File: src/rtl/uart_rx_param_if.sv
// Receiver-side bundle: serial line in, received word plus status out.
// master = receiver core, slave = pad/consumer side.
interface uart_rx_param_if #(
    parameter int DATA_BITS = 8
);
    logic                 rx_serial;
    logic [DATA_BITS-1:0] rx_data_out;
    logic                 rx_valid;
    logic                 rx_parity_err;
    logic                 rx_frame_err;
    logic                 rx_break;
    logic                 rx_busy;

    modport master (
        input  rx_serial,
        output rx_data_out,
        output rx_valid,
        output rx_parity_err,
        output rx_frame_err,
        output rx_break,
        output rx_busy
    );

    modport slave (
        output rx_serial,
        input  rx_data_out,
        input  rx_valid,
        input  rx_parity_err,
        input  rx_frame_err,
        input  rx_break,
        input  rx_busy
    );
endinterface

File: src/rtl/uart_rx_param.sv
// Parametrised UART receiver (5..9 data bits, none/even/odd parity, 1-2 stop bits).
// Latency ~2+HALF+bits*CLKS_PER_BIT+1 cycles; no backpressure, rx_valid is a 1-cycle pulse.
module uart_rx_param #(
    parameter int CLKS_PER_BIT = 87,
    parameter int DATA_BITS    = 8,
    parameter int PARITY_MODE  = 0,
    parameter int STOP_BITS    = 1
) (
    input  logic            rx_clk,
    input  logic            rx_rst_n,
    uart_rx_param_if.master rx
);
    localparam int CW = $clog2(CLKS_PER_BIT);
    localparam int IW = $clog2(DATA_BITS);

    localparam logic [CW-1:0] HALF      = CW'((CLKS_PER_BIT - 1) / 2);
    localparam logic [CW-1:0] LAST_CNT  = CW'(CLKS_PER_BIT - 1);
    localparam logic [IW-1:0] LAST_IDX  = IW'(DATA_BITS - 1);
    localparam logic          STOP_LAST = (STOP_BITS == 2);
    localparam logic          ODD_PAR   = (PARITY_MODE == 2);
    localparam logic          HAS_PAR   = (PARITY_MODE != 0);

    localparam logic [2:0] IDLE    = 3'd0;
    localparam logic [2:0] START   = 3'd1;
    localparam logic [2:0] DATA    = 3'd2;
    localparam logic [2:0] PARITY  = 3'd3;
    localparam logic [2:0] STOP    = 3'd4;
    localparam logic [2:0] CLEANUP = 3'd5;

    logic                 s1;
    logic                 s2;
    logic [2:0]           state;
    logic [CW-1:0]        cnt;
    logic [IW-1:0]        idx;
    logic                 stop_idx;
    logic [DATA_BITS-1:0] shift;
    logic                 par_bit;
    logic                 par_err;
    logic                 frm_err;
    logic                 pending;

    logic [DATA_BITS-1:0] data_q;
    logic                 valid_q;
    logic                 perr_q;
    logic                 ferr_q;
    logic                 brk_q;

    logic                 cnt_done;

    assign cnt_done = (cnt == LAST_CNT);

    always_ff @(posedge rx_clk) begin
        if (!rx_rst_n) begin
            s1       <= 1'b1;
            s2       <= 1'b1;
            state    <= IDLE;
            cnt      <= '0;
            idx      <= '0;
            stop_idx <= 1'b0;
            shift    <= '0;
            par_bit  <= 1'b0;
            par_err  <= 1'b0;
            frm_err  <= 1'b0;
            pending  <= 1'b0;
            data_q   <= '0;
            valid_q  <= 1'b0;
            perr_q   <= 1'b0;
            ferr_q   <= 1'b0;
            brk_q    <= 1'b0;
        end else begin
            s1      <= rx.rx_serial;
            s2      <= s1;
            valid_q <= 1'b0;

            case (state)
                IDLE: begin
                    cnt      <= '0;
                    idx      <= '0;
                    stop_idx <= 1'b0;
                    if (!s2) begin
                        state   <= START;
                        par_bit <= 1'b0;
                        par_err <= 1'b0;
                        frm_err <= 1'b0;
                    end
                end

                // Re-check the line mid start bit; a high here is a glitch.
                START: begin
                    if (cnt == HALF) begin
                        cnt   <= '0;
                        state <= s2 ? IDLE : DATA;
                    end else begin
                        cnt <= cnt + 1'b1;
                    end
                end

                DATA: begin
                    if (cnt_done) begin
                        cnt        <= '0;
                        shift[idx] <= s2;
                        if (idx == LAST_IDX) begin
                            idx   <= '0;
                            state <= HAS_PAR ? PARITY : STOP;
                        end else begin
                            idx <= idx + 1'b1;
                        end
                    end else begin
                        cnt <= cnt + 1'b1;
                    end
                end

                PARITY: begin
                    if (cnt_done) begin
                        cnt     <= '0;
                        par_bit <= s2;
                        par_err <= ((^shift) ^ s2) != ODD_PAR;
                        state   <= STOP;
                    end else begin
                        cnt <= cnt + 1'b1;
                    end
                end

                STOP: begin
                    if (cnt_done) begin
                        cnt <= '0;
                        if (!s2) begin
                            frm_err <= 1'b1;
                        end
                        if (stop_idx == STOP_LAST) begin
                            stop_idx <= 1'b0;
                            pending  <= 1'b1;
                            state    <= CLEANUP;
                        end else begin
                            stop_idx <= 1'b1;
                        end
                    end else begin
                        cnt <= cnt + 1'b1;
                    end
                end

                // Deliver on the first cycle here, then hold while the line is
                // still low so a break cannot retrigger a new frame.
                CLEANUP: begin
                    if (pending) begin
                        pending <= 1'b0;
                        valid_q <= 1'b1;
                        data_q  <= shift;
                        perr_q  <= par_err;
                        ferr_q  <= frm_err;
                        brk_q   <= frm_err && (shift == '0) && !par_bit;
                    end
                    if (s2) begin
                        state <= IDLE;
                    end
                end

                default: begin
                    state    <= IDLE;
                    cnt      <= '0;
                    idx      <= '0;
                    stop_idx <= 1'b0;
                    pending  <= 1'b0;
                end
            endcase
        end
    end

    assign rx.rx_data_out   = data_q;
    assign rx.rx_valid      = valid_q;
    assign rx.rx_parity_err = perr_q;
    assign rx.rx_frame_err  = ferr_q;
    assign rx.rx_break      = brk_q;
    assign rx.rx_busy       = (state != IDLE);

endmodule

File: src/flat_wrapper.sv
// flat-port wrapper written by rule: the top's interface ports become plain ports
module uart_rx_param_flat 
#(
    parameter int CLKS_PER_BIT = 87,
    parameter int DATA_BITS    = 8,
    parameter int PARITY_MODE  = 0,
    parameter int STOP_BITS    = 1
)
  (rx_clk, rx_rst_n, rx_rx_serial, rx_rx_data_out, rx_rx_valid, rx_rx_parity_err, rx_rx_frame_err, rx_rx_break, rx_rx_busy);
  uart_rx_param_if #(.DATA_BITS(DATA_BITS)) rx_i ();
  input  logic rx_clk;
  input  logic rx_rst_n;
  input wire logic [$bits(rx_i.rx_serial)-1:0] rx_rx_serial;
  output wire logic [$bits(rx_i.rx_data_out)-1:0] rx_rx_data_out;
  output wire logic [$bits(rx_i.rx_valid)-1:0] rx_rx_valid;
  output wire logic [$bits(rx_i.rx_parity_err)-1:0] rx_rx_parity_err;
  output wire logic [$bits(rx_i.rx_frame_err)-1:0] rx_rx_frame_err;
  output wire logic [$bits(rx_i.rx_break)-1:0] rx_rx_break;
  output wire logic [$bits(rx_i.rx_busy)-1:0] rx_rx_busy;
  assign rx_i.rx_serial = rx_rx_serial;
  assign rx_rx_data_out = rx_i.rx_data_out;
  assign rx_rx_valid = rx_i.rx_valid;
  assign rx_rx_parity_err = rx_i.rx_parity_err;
  assign rx_rx_frame_err = rx_i.rx_frame_err;
  assign rx_rx_break = rx_i.rx_break;
  assign rx_rx_busy = rx_i.rx_busy;
  uart_rx_param #(.CLKS_PER_BIT(CLKS_PER_BIT), .DATA_BITS(DATA_BITS), .PARITY_MODE(PARITY_MODE), .STOP_BITS(STOP_BITS)) u_core (.rx_clk(rx_clk), .rx_rst_n(rx_rst_n), .rx(rx_i));
endmodule
File: config.mk
export PLATFORM = ihp-sg13g2
export DESIGN_NAME = uart_rx_param_flat
export DESIGN_NICKNAME = d
export VERILOG_FILES = /design/src/rtl/uart_rx_param_if.sv /design/src/rtl/uart_rx_param.sv /design/src/flat_wrapper.sv
export SDC_FILE = /design/constraint.sdc
export NUM_CORES = 1
export LEC_CHECK = 0
export ABC_CLOCK_PERIOD_IN_PS = 1200
export BUFFER_PORTS_ARGS = -buffer_cell sg13g2_buf_2
export CAP_MARGIN = 25
export CORE_UTILIZATION = 45
export DETAILED_ROUTE_END_ITERATION = 10
export GPL_TIMING_DRIVEN = 0
export PLACE_DENSITY_LB_ADDON = 0.08
export SLEW_MARGIN = 15
export SYNTH_ARGS = -nofsm -noshare
export SYNTH_HDL_FRONTEND = slang
export SYNTH_SLANG_ARGS = --single-unit
export TNS_END_PERCENT = 100
File: constraint.sdc
create_clock -name rx_clk -period 1.2 [get_ports rx_clk]
set_input_delay 0.12 -clock rx_clk [delete_from_list [all_inputs] [get_ports rx_clk]]
set_output_delay 0.12 -clock rx_clk [all_outputs]
set_load 0.005 [all_outputs]
**Yosys cells after proc, flatten, opt, wreduce, memory -nomap -nowiden**

Cells that the tools add are included.

- Word-level logic and storage cells: 98
- Bits in latches: 0
- Bits in registers: 40
- Memories kept: 0
- ROM bits: 0
- Input port bits: 3
- Bits in writable memories: 0

- Reductions and logical operators: 23
- Multiply operators: 0
- Equality and inequality tests: 17
- $lt $le $gt $ge: 2
- Shifts and indexed selects: 0
- $add $sub $neg: 2
- Muxes and demuxes: 34
- Divide/modulo/power cells: 0
- Bitwise operators: 4

Operator list:

| operator | number |
|---|---|
| two-way mux 3 bit | 10 |
| case mux 7 bit (3 select lines) | 1 |
| case mux 3 bit (6 select lines) | 1 |
| two-way mux 7 bit | 2 |
| != test 2 x 1 -> 1 bit, second input constant | 6 |
| OR reduction 4 bit | 3 |
| two-way mux 1 bit | 11 |
| case mux 1 bit (2 select lines) | 5 |
| AND reduction 2 bit | 5 |
| == test 3 bit, second input constant | 3 |
| bitwise mux 8 bit | 1 |
| zero test 8 bit | 1 |
| AND reduction 8 bit | 1 |
| parity 8 bit | 1 |
| adder 7 x 1 -> 7 bit, second input constant | 1 |
| == test 7 x 6 -> 1 bit, second input constant | 1 |
| == test 7 bit, second input constant | 1 |
| == test 3 x 2 -> 1 bit, second input constant | 2 |
| != test 2 bit, second input constant | 3 |
| case mux 3 bit (2 select lines) | 1 |
| AND reduction 3 bit | 2 |
| < comparator 3 x 4 -> 1 bit, second input constant | 1 |
| AND reduction 4 bit | 1 |
| nonzero test 2 bit | 2 |
| other kinds (12) | 16 |

**Longest topological paths before layout**

Gate-level depths: netlist (run 1).

- Depth in word-level cells: 5
- Gate-level depth with buffers: 7
- Mapped depth without buffers: 5

**Least setup slack after synthesis (run 1)**

No wires, ideal clock.

- Path kind: register to register
- Start point: reg u_core.cnt[3]
- End point: reg u_core.shift[7]
- Buffers on the path: 1
- Slack: 124 ps
- Library setup time: 117 ps
- Clock period less this slack: 1076 ps
- Stages on the path, launching flop included: 7
- Data arrival time: 959 ps
- Cell sequence: dfrbpq_1 -> nand3b_1 -> nor3_2 -> buf_4 -> nand4_1 -> mux2_1 -> and2_1

- Word-level cells in the longest chain between the ends: 2

Ends and longest elaborated chain:

| element | line | text |
|---|---|---|
| start: declaration | uart_rx_param.sv:33 | `logic [CW-1:0] cnt;` |
| start signal: assignment | uart_rx_param.sv:94 | `cnt <= cnt + 1'b1;` |
| start signal: assignment | uart_rx_param.sv:109 | `cnt <= cnt + 1'b1;` |
| start signal: assignment | uart_rx_param.sv:120 | `cnt <= cnt + 1'b1;` |
| == test 7 bit | uart_rx_param.sv:50 | `assign cnt_done = (cnt == LAST_CNT);` |
| AND reduction 2 bit (no source line) | n/a |  |
| end signal: assignment | uart_rx_param.sv:60 | `shift <= '0;` |
| end signal: indexed assignment | uart_rx_param.sv:101 | `shift[idx] <= s2;` |
| end: declaration | uart_rx_param.sv:36 | `logic [DATA_BITS-1:0] shift;` |

Every way passes these cells.
A chain may end at the register's enable or synchronous reset.

**Worst setup path after layout (run 1)**

- Start point: reg u_core.cnt[1]
- End point: reg u_core.shift[4]

The elaborated chain is that of the path after synthesis.

==> results of run 1 <==
repair_timing:
item / in CTS / in global routing
endpoints found under the hold margin: 0 / 0
pin swaps: 3 / 4
setup buffers: 8 / 4
setup endpoints to repair: 14 / 25
gates resized for setup: 11 / 15
metrics by stage:
step / total power [W] / setup WS [ns] / TNS [ns]
4_1_cts: 0.00246 / -0.0174 / -0.0181
6_report: 0.00244 / -0.0137 / -0.0137
3_5_place_dp: 0.00189 / -0.191 / -1.47
2_1_floorplan: 0.00187 / 0.124 / 0
5_1_grt: 0.00252 / -0.0697 / -0.417
3_3_place_gp: 0.00189 / -0.0274 / -0.105
logic make-up after synthesis:
family                    share of synthesized area (%)
and+or+nand+nor                                    24.8
AOI/OAI and AO/OA                                  11.8
DFF                                                49.8
buffers and inverters                              4.06
xor gates and xnor gates                           5.17
muxes                                              4.15
other                                             0.185
metal layers:
metal / global-route usage [%] / up-vias
Metal3: 10.1 / 36
Metal1: - / 1010
Metal2: 15.6 / 814
Metal4: 0 / 0
Metal5: 0 / -
path summary, 6_finish.rpt:
check,startpoint,end,slack (ns),depth (start not counted)
min reg2reg,u_core.s1$_SDFF_PN1_,u_core.s2$_SDFF_PN1_,0.27,1
min,rx_rx_serial,u_core.s1$_SDFF_PN1_,0.05,2
max,u_core.cnt[1]$_SDFFE_PN0N_,u_core.shift[4]$_SDFFE_PN0P_,-0.01,7
max reg2reg,u_core.cnt[1]$_SDFFE_PN0N_,u_core.shift[4]$_SDFFE_PN0P_,-0.01,7
layout by cell type (no fill, tap or decap), drive strengths merged, types with 6 or more instances in the layout:
master / synthesis / layout
buf: 15 / 63
tiehi: 1 / 40
dfrbpq: 40 / 40
nand2: 25 / 25
o21ai: 21 / 21
a21oi: 20 / 20
and2: 16 / 16
nor2: 16 / 16
nand2b: 11 / 11
nand4: 10 / 10
nor3: 10 / 10
mux2: 9 / 9
xnor2: 8 / 8
inv: 7 / 7
xor2: 6 / 6
state kept, by name, indices dropped and copies added, names as in the netlist:
signal                   count
u_core.idx                   3
u_core.rx.rx_break           1
u_core.rx.rx_data_out        8
u_core.par_err               1
u_core.rx.rx_parity_err      1
u_core.par_bit               1
u_core.state                 3
u_core.rx.rx_frame_err       1
u_core.pending               1
u_core.s2                    1
u_core.frm_err               1
u_core.s1                    1
u_core.rx.rx_valid           1
u_core.shift                 8
u_core.stop_idx              1
u_core.cnt                   7
where the power goes:
group          switching [W]  internal [W]  total [W]
Sequential        0.00000395       0.00180    0.00180
Clock               0.000287      0.000275   0.000562
Combinational      0.0000489     0.0000193  0.0000683
area by class of cell:
type                            instances  area share, %
Sequential cell                        40           41.4
Buffer                                 15           2.71
Timing Repair Buffer                   39           7.48
Clock buffer                            9           2.75
Inverter                                7          0.801
Multi-Input combinational cell        180           38.7
Tie cell                               40           6.10
worst max-delay path, stage by stage (launching register included):
cell and delay [ns]:
dfrbpq_1 0.25, nand2b_2 0.09, nor3_2 0.15, buf_4 0.14, buf_8 0.08, nand4_1 0.14
mux2_1 0.17, and2_1 0.08
==> flow_summary.yaml, run 1 <==
run_status:
  status: "finished with violations"
  violations: "negative setup slack"
timing:
  fin_hold_ws_ns: 0.0506
  final-hold-violation-count: 0
  fin_crit_sh_pct: 101
  slew_viol_final: 0
  rsz0062_at_grt: "yes"
  timing.fmax_mhz: 824
  setup_viol: 1
  finalCriticalPeriod_ns: 1.21
  relSlewSlack_pct: 89.0
  timing.final.ws_setup_ns: -0.0137
  worst_pin_slew_ns: 0.276
  finClkSkew_ns: 0.00289
  drv_fanout: 0
worst_setup_path:
  required_ns: 1.31
  cp-end-kind: "flop"
  crit_path_start_kind: "flop"
  crit_fanout: 8
  critPathArrivalTime_ns: 1.32
  crit_type: "flop to flop"
synth:
  synth_flop_cell: "dfrbpq_1"
  yosysSeqAreaShare_pct: 49.8
  post-synth-top-area-fraction_pct: 49.8
  ys_top_cells_by_area: "dfrbpq_1 (50%), o21ai_1 (4.8%), a21oi_1 (4.6%)"
  yosysMostFrequentCell: "dfrbpq_1"
  synth_cell_types: 28
  netlist_instances: 243
  synthTopCellsByCount: "dfrbpq_1 (40), nand2_1 (25), o21ai_1 (21)"
  synth_top_cell_by_area: "dfrbpq_1"
  synth_warnings: 1
  synth_area_um2: 3930
  synth-seq-cells: 40
  synth.avg_cell_area_um2: 16.2
global_route:
  antenna_found_initial: 0
  grtUsageTotal_pct: 6.27
  gr-total-overflow: 0
  grt_pass1_wl_um: 11300
  grt_max_degree: 9
  first_global_vias: 1874
route:
  routed-wl-metal4_um: 163
  drc: 0
  routed.top_layer: "Metal4"
  postRouteAntennaNets: 0
  post_drt_wl_per_cell_um: 20.8
  totalWireLength_um: 6870
  wl_metal2_um: 3600
  routed_via_density: 5.64
  dr_wl_metal3_um: 3110
  drtPass1Iterations: 4
  via_count: 1860
  dr.first_iter.drc_count: 96
clock_tree:
  htreeDepth: 3
  clkSlewWorstSetupHoldPaths_ns: 0.04
  numCtsBuffers: 9
  cts_hold_buf: 0
  cts_root_buf: "buf_4"
  cts.sinks: 40
  clk_latency_ns: 0.22
  clockBufferDepth: 2
  cts_tree: "built"
finish:
  stdcell_area_um2: 4760
  drive_gt1_share_pct: 14.8
  multi_input_area_um2: 1840
  fillers: 494
  area_growth_pct: 21.0
  final-seq-area_um2: 1970
  layout.nets: 335
  utilization_pct: 56.3
  final_cells: 330
  antenna_cells: 0
place:
  dp_hpwl_um: 5060
  portBuffers: 14
  postPlaceCellArea_um2: 4440
  dp_cells: 309
  place.gp.congestion: 0.452
floorplanning:
  core_um2: 8450
  tap_cells: 0
  num_rows: 24
  start_util_pct: 46.5
  dieArea_um2: 16500
  ios: 16
  die_x_um: 128
  die_h_um: 128
power_and_ir_drop:
  p_leak_nw: 245
  powerDensity_nw_per_um2: 512
  ir_worst_vdd_uv: 8860
job:
  maxCapViolCount: 0
min_path:
  hold_path.class: "primary input to flop"
(Power assumes the default switching activity.)
==> run 2: changes to the inputs <==
CORE_ASPECT_RATIO = 1.2   (was default)
CORE_MARGIN = 22   (was default)
==> run 2 against run 1 <==
- the run now ends clean
- core utilization is 1.4 points higher
- critical path type unchanged
- design area is 1.4% higher
- combinational power is 1% lower
- maximum frequency is 3.3% higher
- largest power group unchanged
- clock skew is 0.00099 ns higher
- clock power is 1% higher
- flip-flop and latch count stayed put
- via count is 3.6% higher
==> flow_summary.yaml, run 2 (same netlist as run 1, synthesis figures left out) <==
clock_tree:
  numCtsBuffers: 9
  cts.sinks: 40
  clkSlewWorstSetupHoldPaths_ns: 0.04
  cts_hold_buf: 0
  cts_tree: "built"
  cts_root_buf: "buf_4"
  clk_latency_ns: 0.23
  htreeDepth: 3
  clockBufferDepth: 2
route:
  wl_metal2_um: 3850
  routed_via_density: 5.67
  drtPass1Iterations: 4
  routed.top_layer: "Metal5"
  via_count: 1927
  drc: 0
  dr_wl_metal3_um: 2990
  post_drt_wl_per_cell_um: 20.8
  dr.first_iter.drc_count: 108
  routed-wl-metal4_um: 218
  postRouteAntennaNets: 0
  totalWireLength_um: 7080
worst_setup_path:
  crit_path_start_kind: "flop"
  r2r_setup_slack_ns: 0.03
  worst-path-buf-inv: 3
  crit_cells: 8
  critPathCapture: "u_core.par_err$_SDFFE_PN0P_"
  reg2reg_to: "u_core.par_err$_SDFFE_PN0P_"
  crit_fanout: 8
  r2r-start: "u_core.cnt[2]$_SDFFE_PN0N_"
  crit_path_frequent_cell: "buf_2"
  critPathArrivalTime_ns: 1.29
  required_ns: 1.31
  max_stage_delay_ns: 0.21
  crit_chain: "nand3b_1 -> nor3_2 -> buf_2 -> buf_2 -> buf_8 -> nand2_1 -> nor4_1 -> nand2b_1"
  cp_top_family: "simple AND/OR/NAND/NOR gates"
  cp-end-kind: "flop"
  crit_start: "u_core.cnt[2]$_SDFFE_PN0N_"
  worst_r2r_path_depth: 8
  slowest_stage: "dfrbpq_2"
  crit_type: "flop to flop"
timing:
  rsz0062_at_grt: "yes"
  finalCriticalPeriod_ns: 1.17
  drv_fanout: 0
  fin_crit_sh_pct: 97.9
  worst_pin_slew_ns: 0.206
  timing.fmax_mhz: 851
  finClkSkew_ns: 0.00388
  setup_viol: 0
  final-hold-violation-count: 0
  fin_hold_ws_ns: 0.0477
  relSlewSlack_pct: 91.8
  slew_viol_final: 0
floorplanning:
  num_rows: 26
  ios: 16
  die_x_um: 129
  die_h_um: 146
  dieArea_um2: 18900
  core_um2: 8350
  start_util_pct: 47.1
  tap_cells: 0
place:
  dp_hpwl_um: 5150
  portBuffers: 14
  place.gp.congestion: 0.461
power_and_ir_drop:
  powerDensity_nw_per_um2: 507
  ir_worst_vdd_uv: 3920
  p_leak_nw: 239
run_status:
  status: "finished, final reports clean"
global_route:
  gr-total-overflow: 0
  antenna_found_initial: 0
  grtUsageTotal_pct: 5.27
  grt_max_degree: 9
  first_global_vias: 1818
  grt_pass1_wl_um: 10800
min_path:
  hold_path.class: "primary input to flop"
  min_from: "rx_rx_serial"
finish:
  final_cell_mix: "buf_1 (40), tiehi (40), dfrbpq_1 (33)"
  utilization_pct: 57.7
  layout.nets: 345
  fillers: 480
  drive_gt1_share_pct: 13.8
  antenna_cells: 0
  area_growth_pct: 22.6
job:
  maxCapViolCount: 0
run 2: changes by cell type in the layout (fill, tap and decap cells not counted), sizes merged:
cell / delta
buf: +10
run 2: layer usage:
layer,vias up,track usage (%)
Metal1,1031,-
Metal2,844,13.4
Metal3,50,8.17
Metal4,2,0
Metal5,-,0
run 2: repair_timing:
item	CTS	global route
pin swaps	4	5
setup buffers	8	14
cloned	0	0
endpoints found under the setup margin	14	24
resized for setup	8	15
run 2: worst min-delay path by stage:
stage	cells past startpoint	to
floorplan	1	u_core.s1$_SDFF_PN1_
global placement	1	u_core.s2$_SDFF_PN1_
detailed placement	1	u_core.s2$_SDFF_PN1_
CTS	2	u_core.s1$_SDFF_PN1_
global route	2	u_core.s1$_SDFF_PN1_
finish	2	u_core.s1$_SDFF_PN1_
run 2: area by class of cell:
class	count	area (um2)	area share, %
flip-flops and latches	40	1970	40.9
multi-input cells	180	1840	38.2
repair buffers	49	421	8.73
tie cells	40	290	6.02
clock buffers	9	131	2.71
plain buffers	15	127	2.63
inverters	7	38.1	0.790
run 2: power breakdown:
group	internal (W)	total (W)	switching [W]
Sequential	0.00180	0.00181	0.00000454
Combinational	0.0000185	0.0000674	0.0000489
Clock	0.000275	0.000570	0.000296
run 2: metrics by stage:
stage / instances / TNS (ns) / worst slack, ns / area, um2 / power (W)
6_report: 340 / 0 / 0.0254 / 4820 / 0.00244
5_1_grt: 340 / -0.279 / -0.0402 / 4820 / 0.00252
4_1_cts: 326 / 0 / 0.0114 / 4650 / 0.00245
3_5_place_dp: 309 / -1.32 / -0.156 / 4440 / 0.00189
3_3_place_gp: 296 / -0.0188 / -0.0119 / 4340 / 0.00189
2_1_floorplan: 282 / 0 / 0.124 / 4210 / 0.00187
==> run 3: changes to the inputs <==
ABC_AREA = 1   (was default)
==> run 3 against run 2 <==
- sequential power rose by 13%
- combinational power rose to 13 times the previous value
- sequential share of layout area rose by 1.9 points
- total power rose by 44%
- design area fell by 4.9%
==> flow_summary.yaml, run 3 <==
synth:
  synth.avg_cell_area_um2: 15.3
  synth_top_cell_by_area: "dfrbpq_1"
  synth-simple-area-share_pct: 29.0
  yosysSeqAreaShare_pct: 49.7
  synth_flop_cell: "dfrbpq_1"
  synth-xor-area-share_pct: 2.94
  ys_top_cells_by_area: "dfrbpq_1 (50%), a21oi_1 (6.2%), nand2_1 (5.1%)"
  synth_cell_types: 27
  synth-seq-cells: 40
  synth_area_um2: 3950
  synthTopCellsByCount: "dfrbpq_1 (40), nand2_1 (28), a21oi_1 (27)"
  synth_warnings: 1
  post-synth-top-area-fraction_pct: 49.7
  synth_compound_area_share_pct: 11.6
  netlist_instances: 258
  synth_mux_area_share_pct: 0
  synth_comb_area_leader: "simple AND/OR/NAND/NOR gates"
  yosysMostFrequentCell: "dfrbpq_1"
timing:
  slew_viol_final: 0
  relSlewSlack_pct: 89.5
  timing.fmax_mhz: 902
  setup_tns_ns: 0
  fin_crit_sh_pct: 92.4
  drv_fanout: 0
  worst_pin_slew_ns: 0.264
  finalCriticalPeriod_ns: 1.11
  setup_viol: 0
  rsz0062_at_grt: "no"
  final-hold-violation-count: 0
  finClkSkew_ns: 0.00631
  timing.final.ws_setup_ns: 0.0917
clock_tree:
  numCtsBuffers: 9
  cts_root_buf: "buf_4"
  cts_tree: "built"
  htreeDepth: 3
  clkSlewWorstSetupHoldPaths_ns: 0.04
  cts.sinks: 40
  clk_latency_ns: 0.23
  clockBufferDepth: 2
floorplanning:
  dieArea_um2: 19000
  die_h_um: 147
  ios: 16
  tap_cells: 0
  num_rows: 26
  start_util_pct: 47.3
  core_um2: 8350
  die_x_um: 129
finish:
  drive_gt1_share_pct: 22.3
  final_cells: 332
  antenna_cells: 0
  layout.nets: 337
  final_cell_mix: "tiehi (40), dfrbpq_1 (37), nand2_1 (28)"
  utilization_pct: 54.9
  layout_commonest_cell: "tiehi"
  area_growth_pct: 16.2
  fillers: 482
global_route:
  grt_pass1_wl_um: 10300
  first_global_vias: 1748
  grt_max_degree: 9
  antenna_found_initial: 0
  grtUsageTotal_pct: 4.98
  gr-total-overflow: 0
route:
  totalWireLength_um: 6290
  routed_via_density: 5.18
  drtPass1Iterations: 4
  postRouteAntennaNets: 0
  post_drt_wl_per_cell_um: 18.9
  via_count: 1720
  drc: 0
  dr.first_iter.drc_count: 153
power_and_ir_drop:
  power.total_w: 0.00351
  switching_share_pct: 26.9
  p_seq_share_pct: 58.3
  internal_power_w: 0.00257
  p_comb_share_pct: 25.7
  p_leak_nw: 251
  ir_worst_vdd_uv: 9630
  powerDensity_nw_per_um2: 766
  switchingPower_w: 0.000945
  p_clk_share_pct: 16.1
worst_setup_path:
  cp-end-kind: "flop"
  required_ns: 1.31
  crit_fanout: 7
  reg2reg_to: "u_core.state[1]$_SDFFE_PN0P_"
  worst_r2r_path_depth: 11
  crit_path_start_kind: "flop"
  crit_type: "flop to flop"
  r2r-start: "u_core.state[2]$_SDFFE_PN0P_"
  r2r_setup_slack_ns: 0.09
  critPathArrivalTime_ns: 1.22
job:
  maxCapViolCount: 0
place:
  dp_cells: 318
  dp_hpwl_um: 4970
  place.gp.congestion: 0.461
  place_ws_ns: -0.115
  portBuffers: 15
min_path:
  min_from: "rx_rx_serial"
  holdPathEnd: "u_core.s1$_SDFF_PN1_"
  hold_path.class: "primary input to flop"
  min_path_cells: 2
run_status:
  status: "finished, final reports clean"
## run 3: how the worst max path moves through the flow
stage | to | cells past startpoint | slack [ns] | start
after floorplan | u_core.state[2]$_SDFFE_PN0P_ | 11 | 0.23 | u_core.state[2]$_SDFFE_PN0P_
after global placement | u_core.rx.rx_data_out[1]$_SDFFE_PN0P_ | 7 | 0.06 | u_core.state[2]$_SDFFE_PN0P_
after detailed placement | u_core.rx.rx_data_out[4]$_SDFFE_PN0P_ | 8 | -0.12 | u_core.state[2]$_SDFFE_PN0P_
after CTS | u_core.par_err$_SDFFE_PN0P_ | 7 | 0.04 | u_core.s2$_SDFF_PN1_
after global routing | u_core.state[1]$_SDFFE_PN0P_ | 10 | 0.0003 | u_core.idx[2]$_SDFFE_PN0P_
final | u_core.state[1]$_SDFFE_PN0P_ | 11 | 0.09 | u_core.state[2]$_SDFFE_PN0P_
## run 3: metal layers
layer	GRT usage (%)	wire [um]	up-vias
Metal1	-	-	983
Metal3	6.99	2440	12
Metal5	0	0	-
Metal4	0	68	0
Metal2	13.6	3780	725
## run 3: final cells by class
type / count / area [um2] / area share [%]
multi-input cells: 180 / 1720 / 37.5
tie cells: 40 / 290 / 6.33
inverters: 31 / 180 / 3.92
repair buffers: 26 / 220 / 4.79
flip-flops and latches: 40 / 1970 / 42.8
clock buffers: 9 / 131 / 2.85
plain buffers: 6 / 83.5 / 1.82
## run 3: repair_timing
action                                  CTS  global route
hold endpoints to repair                  0             0
setup buffers                             1             4
pin swaps                                 1             1
endpoints found under the setup margin    8             9
hold buffers                              0             0
gates resized for setup                   3             3
## run 3: power by group through the flow
stage	sequential [W]	clock (W)	combinational, W
after floorplan	0.00205	0	0.000690
after global placement	0.00207	0	0.000861
after detailed placement	0.00207	0	0.000872
after CTS	0.00205	0.000585	0.000880
after global routing	0.00206	0.000650	0.00101
final	0.00205	0.000564	0.000902
## run 3: kinds of logic (layout without fill, tap and decap cells)
group	Yosys count	count (layout)
and+or+nand+nor	122	122
AOI/OAI and AO/OA	50	50
DFF	40	40
buffers and inverters	37	72
xor gates and xnor gates	8	8
other	1	40
## run 3: worst max-delay path, stage by stage, from the launching register on
cell	delay (ns)
dfrbpq_2	0.23
buf_1	0.10
inv_2	0.04
nand3_1	0.05
buf_1	0.09
nand2b_2	0.10
nand2_2	0.06
nor2_2	0.09
nand2_2	0.09
inv_2	0.05
nor2_2	0.03
nor2_2	0.06
## run 3: metrics by stage
stage	area, um2	hold WS (ns)
after detailed placement	4410	0.261
after CTS	4550	0.0449
after floorplan	4230	0.217
final	4590	0.0526
after global placement	4370	0.255
after global routing	4590	0.0365
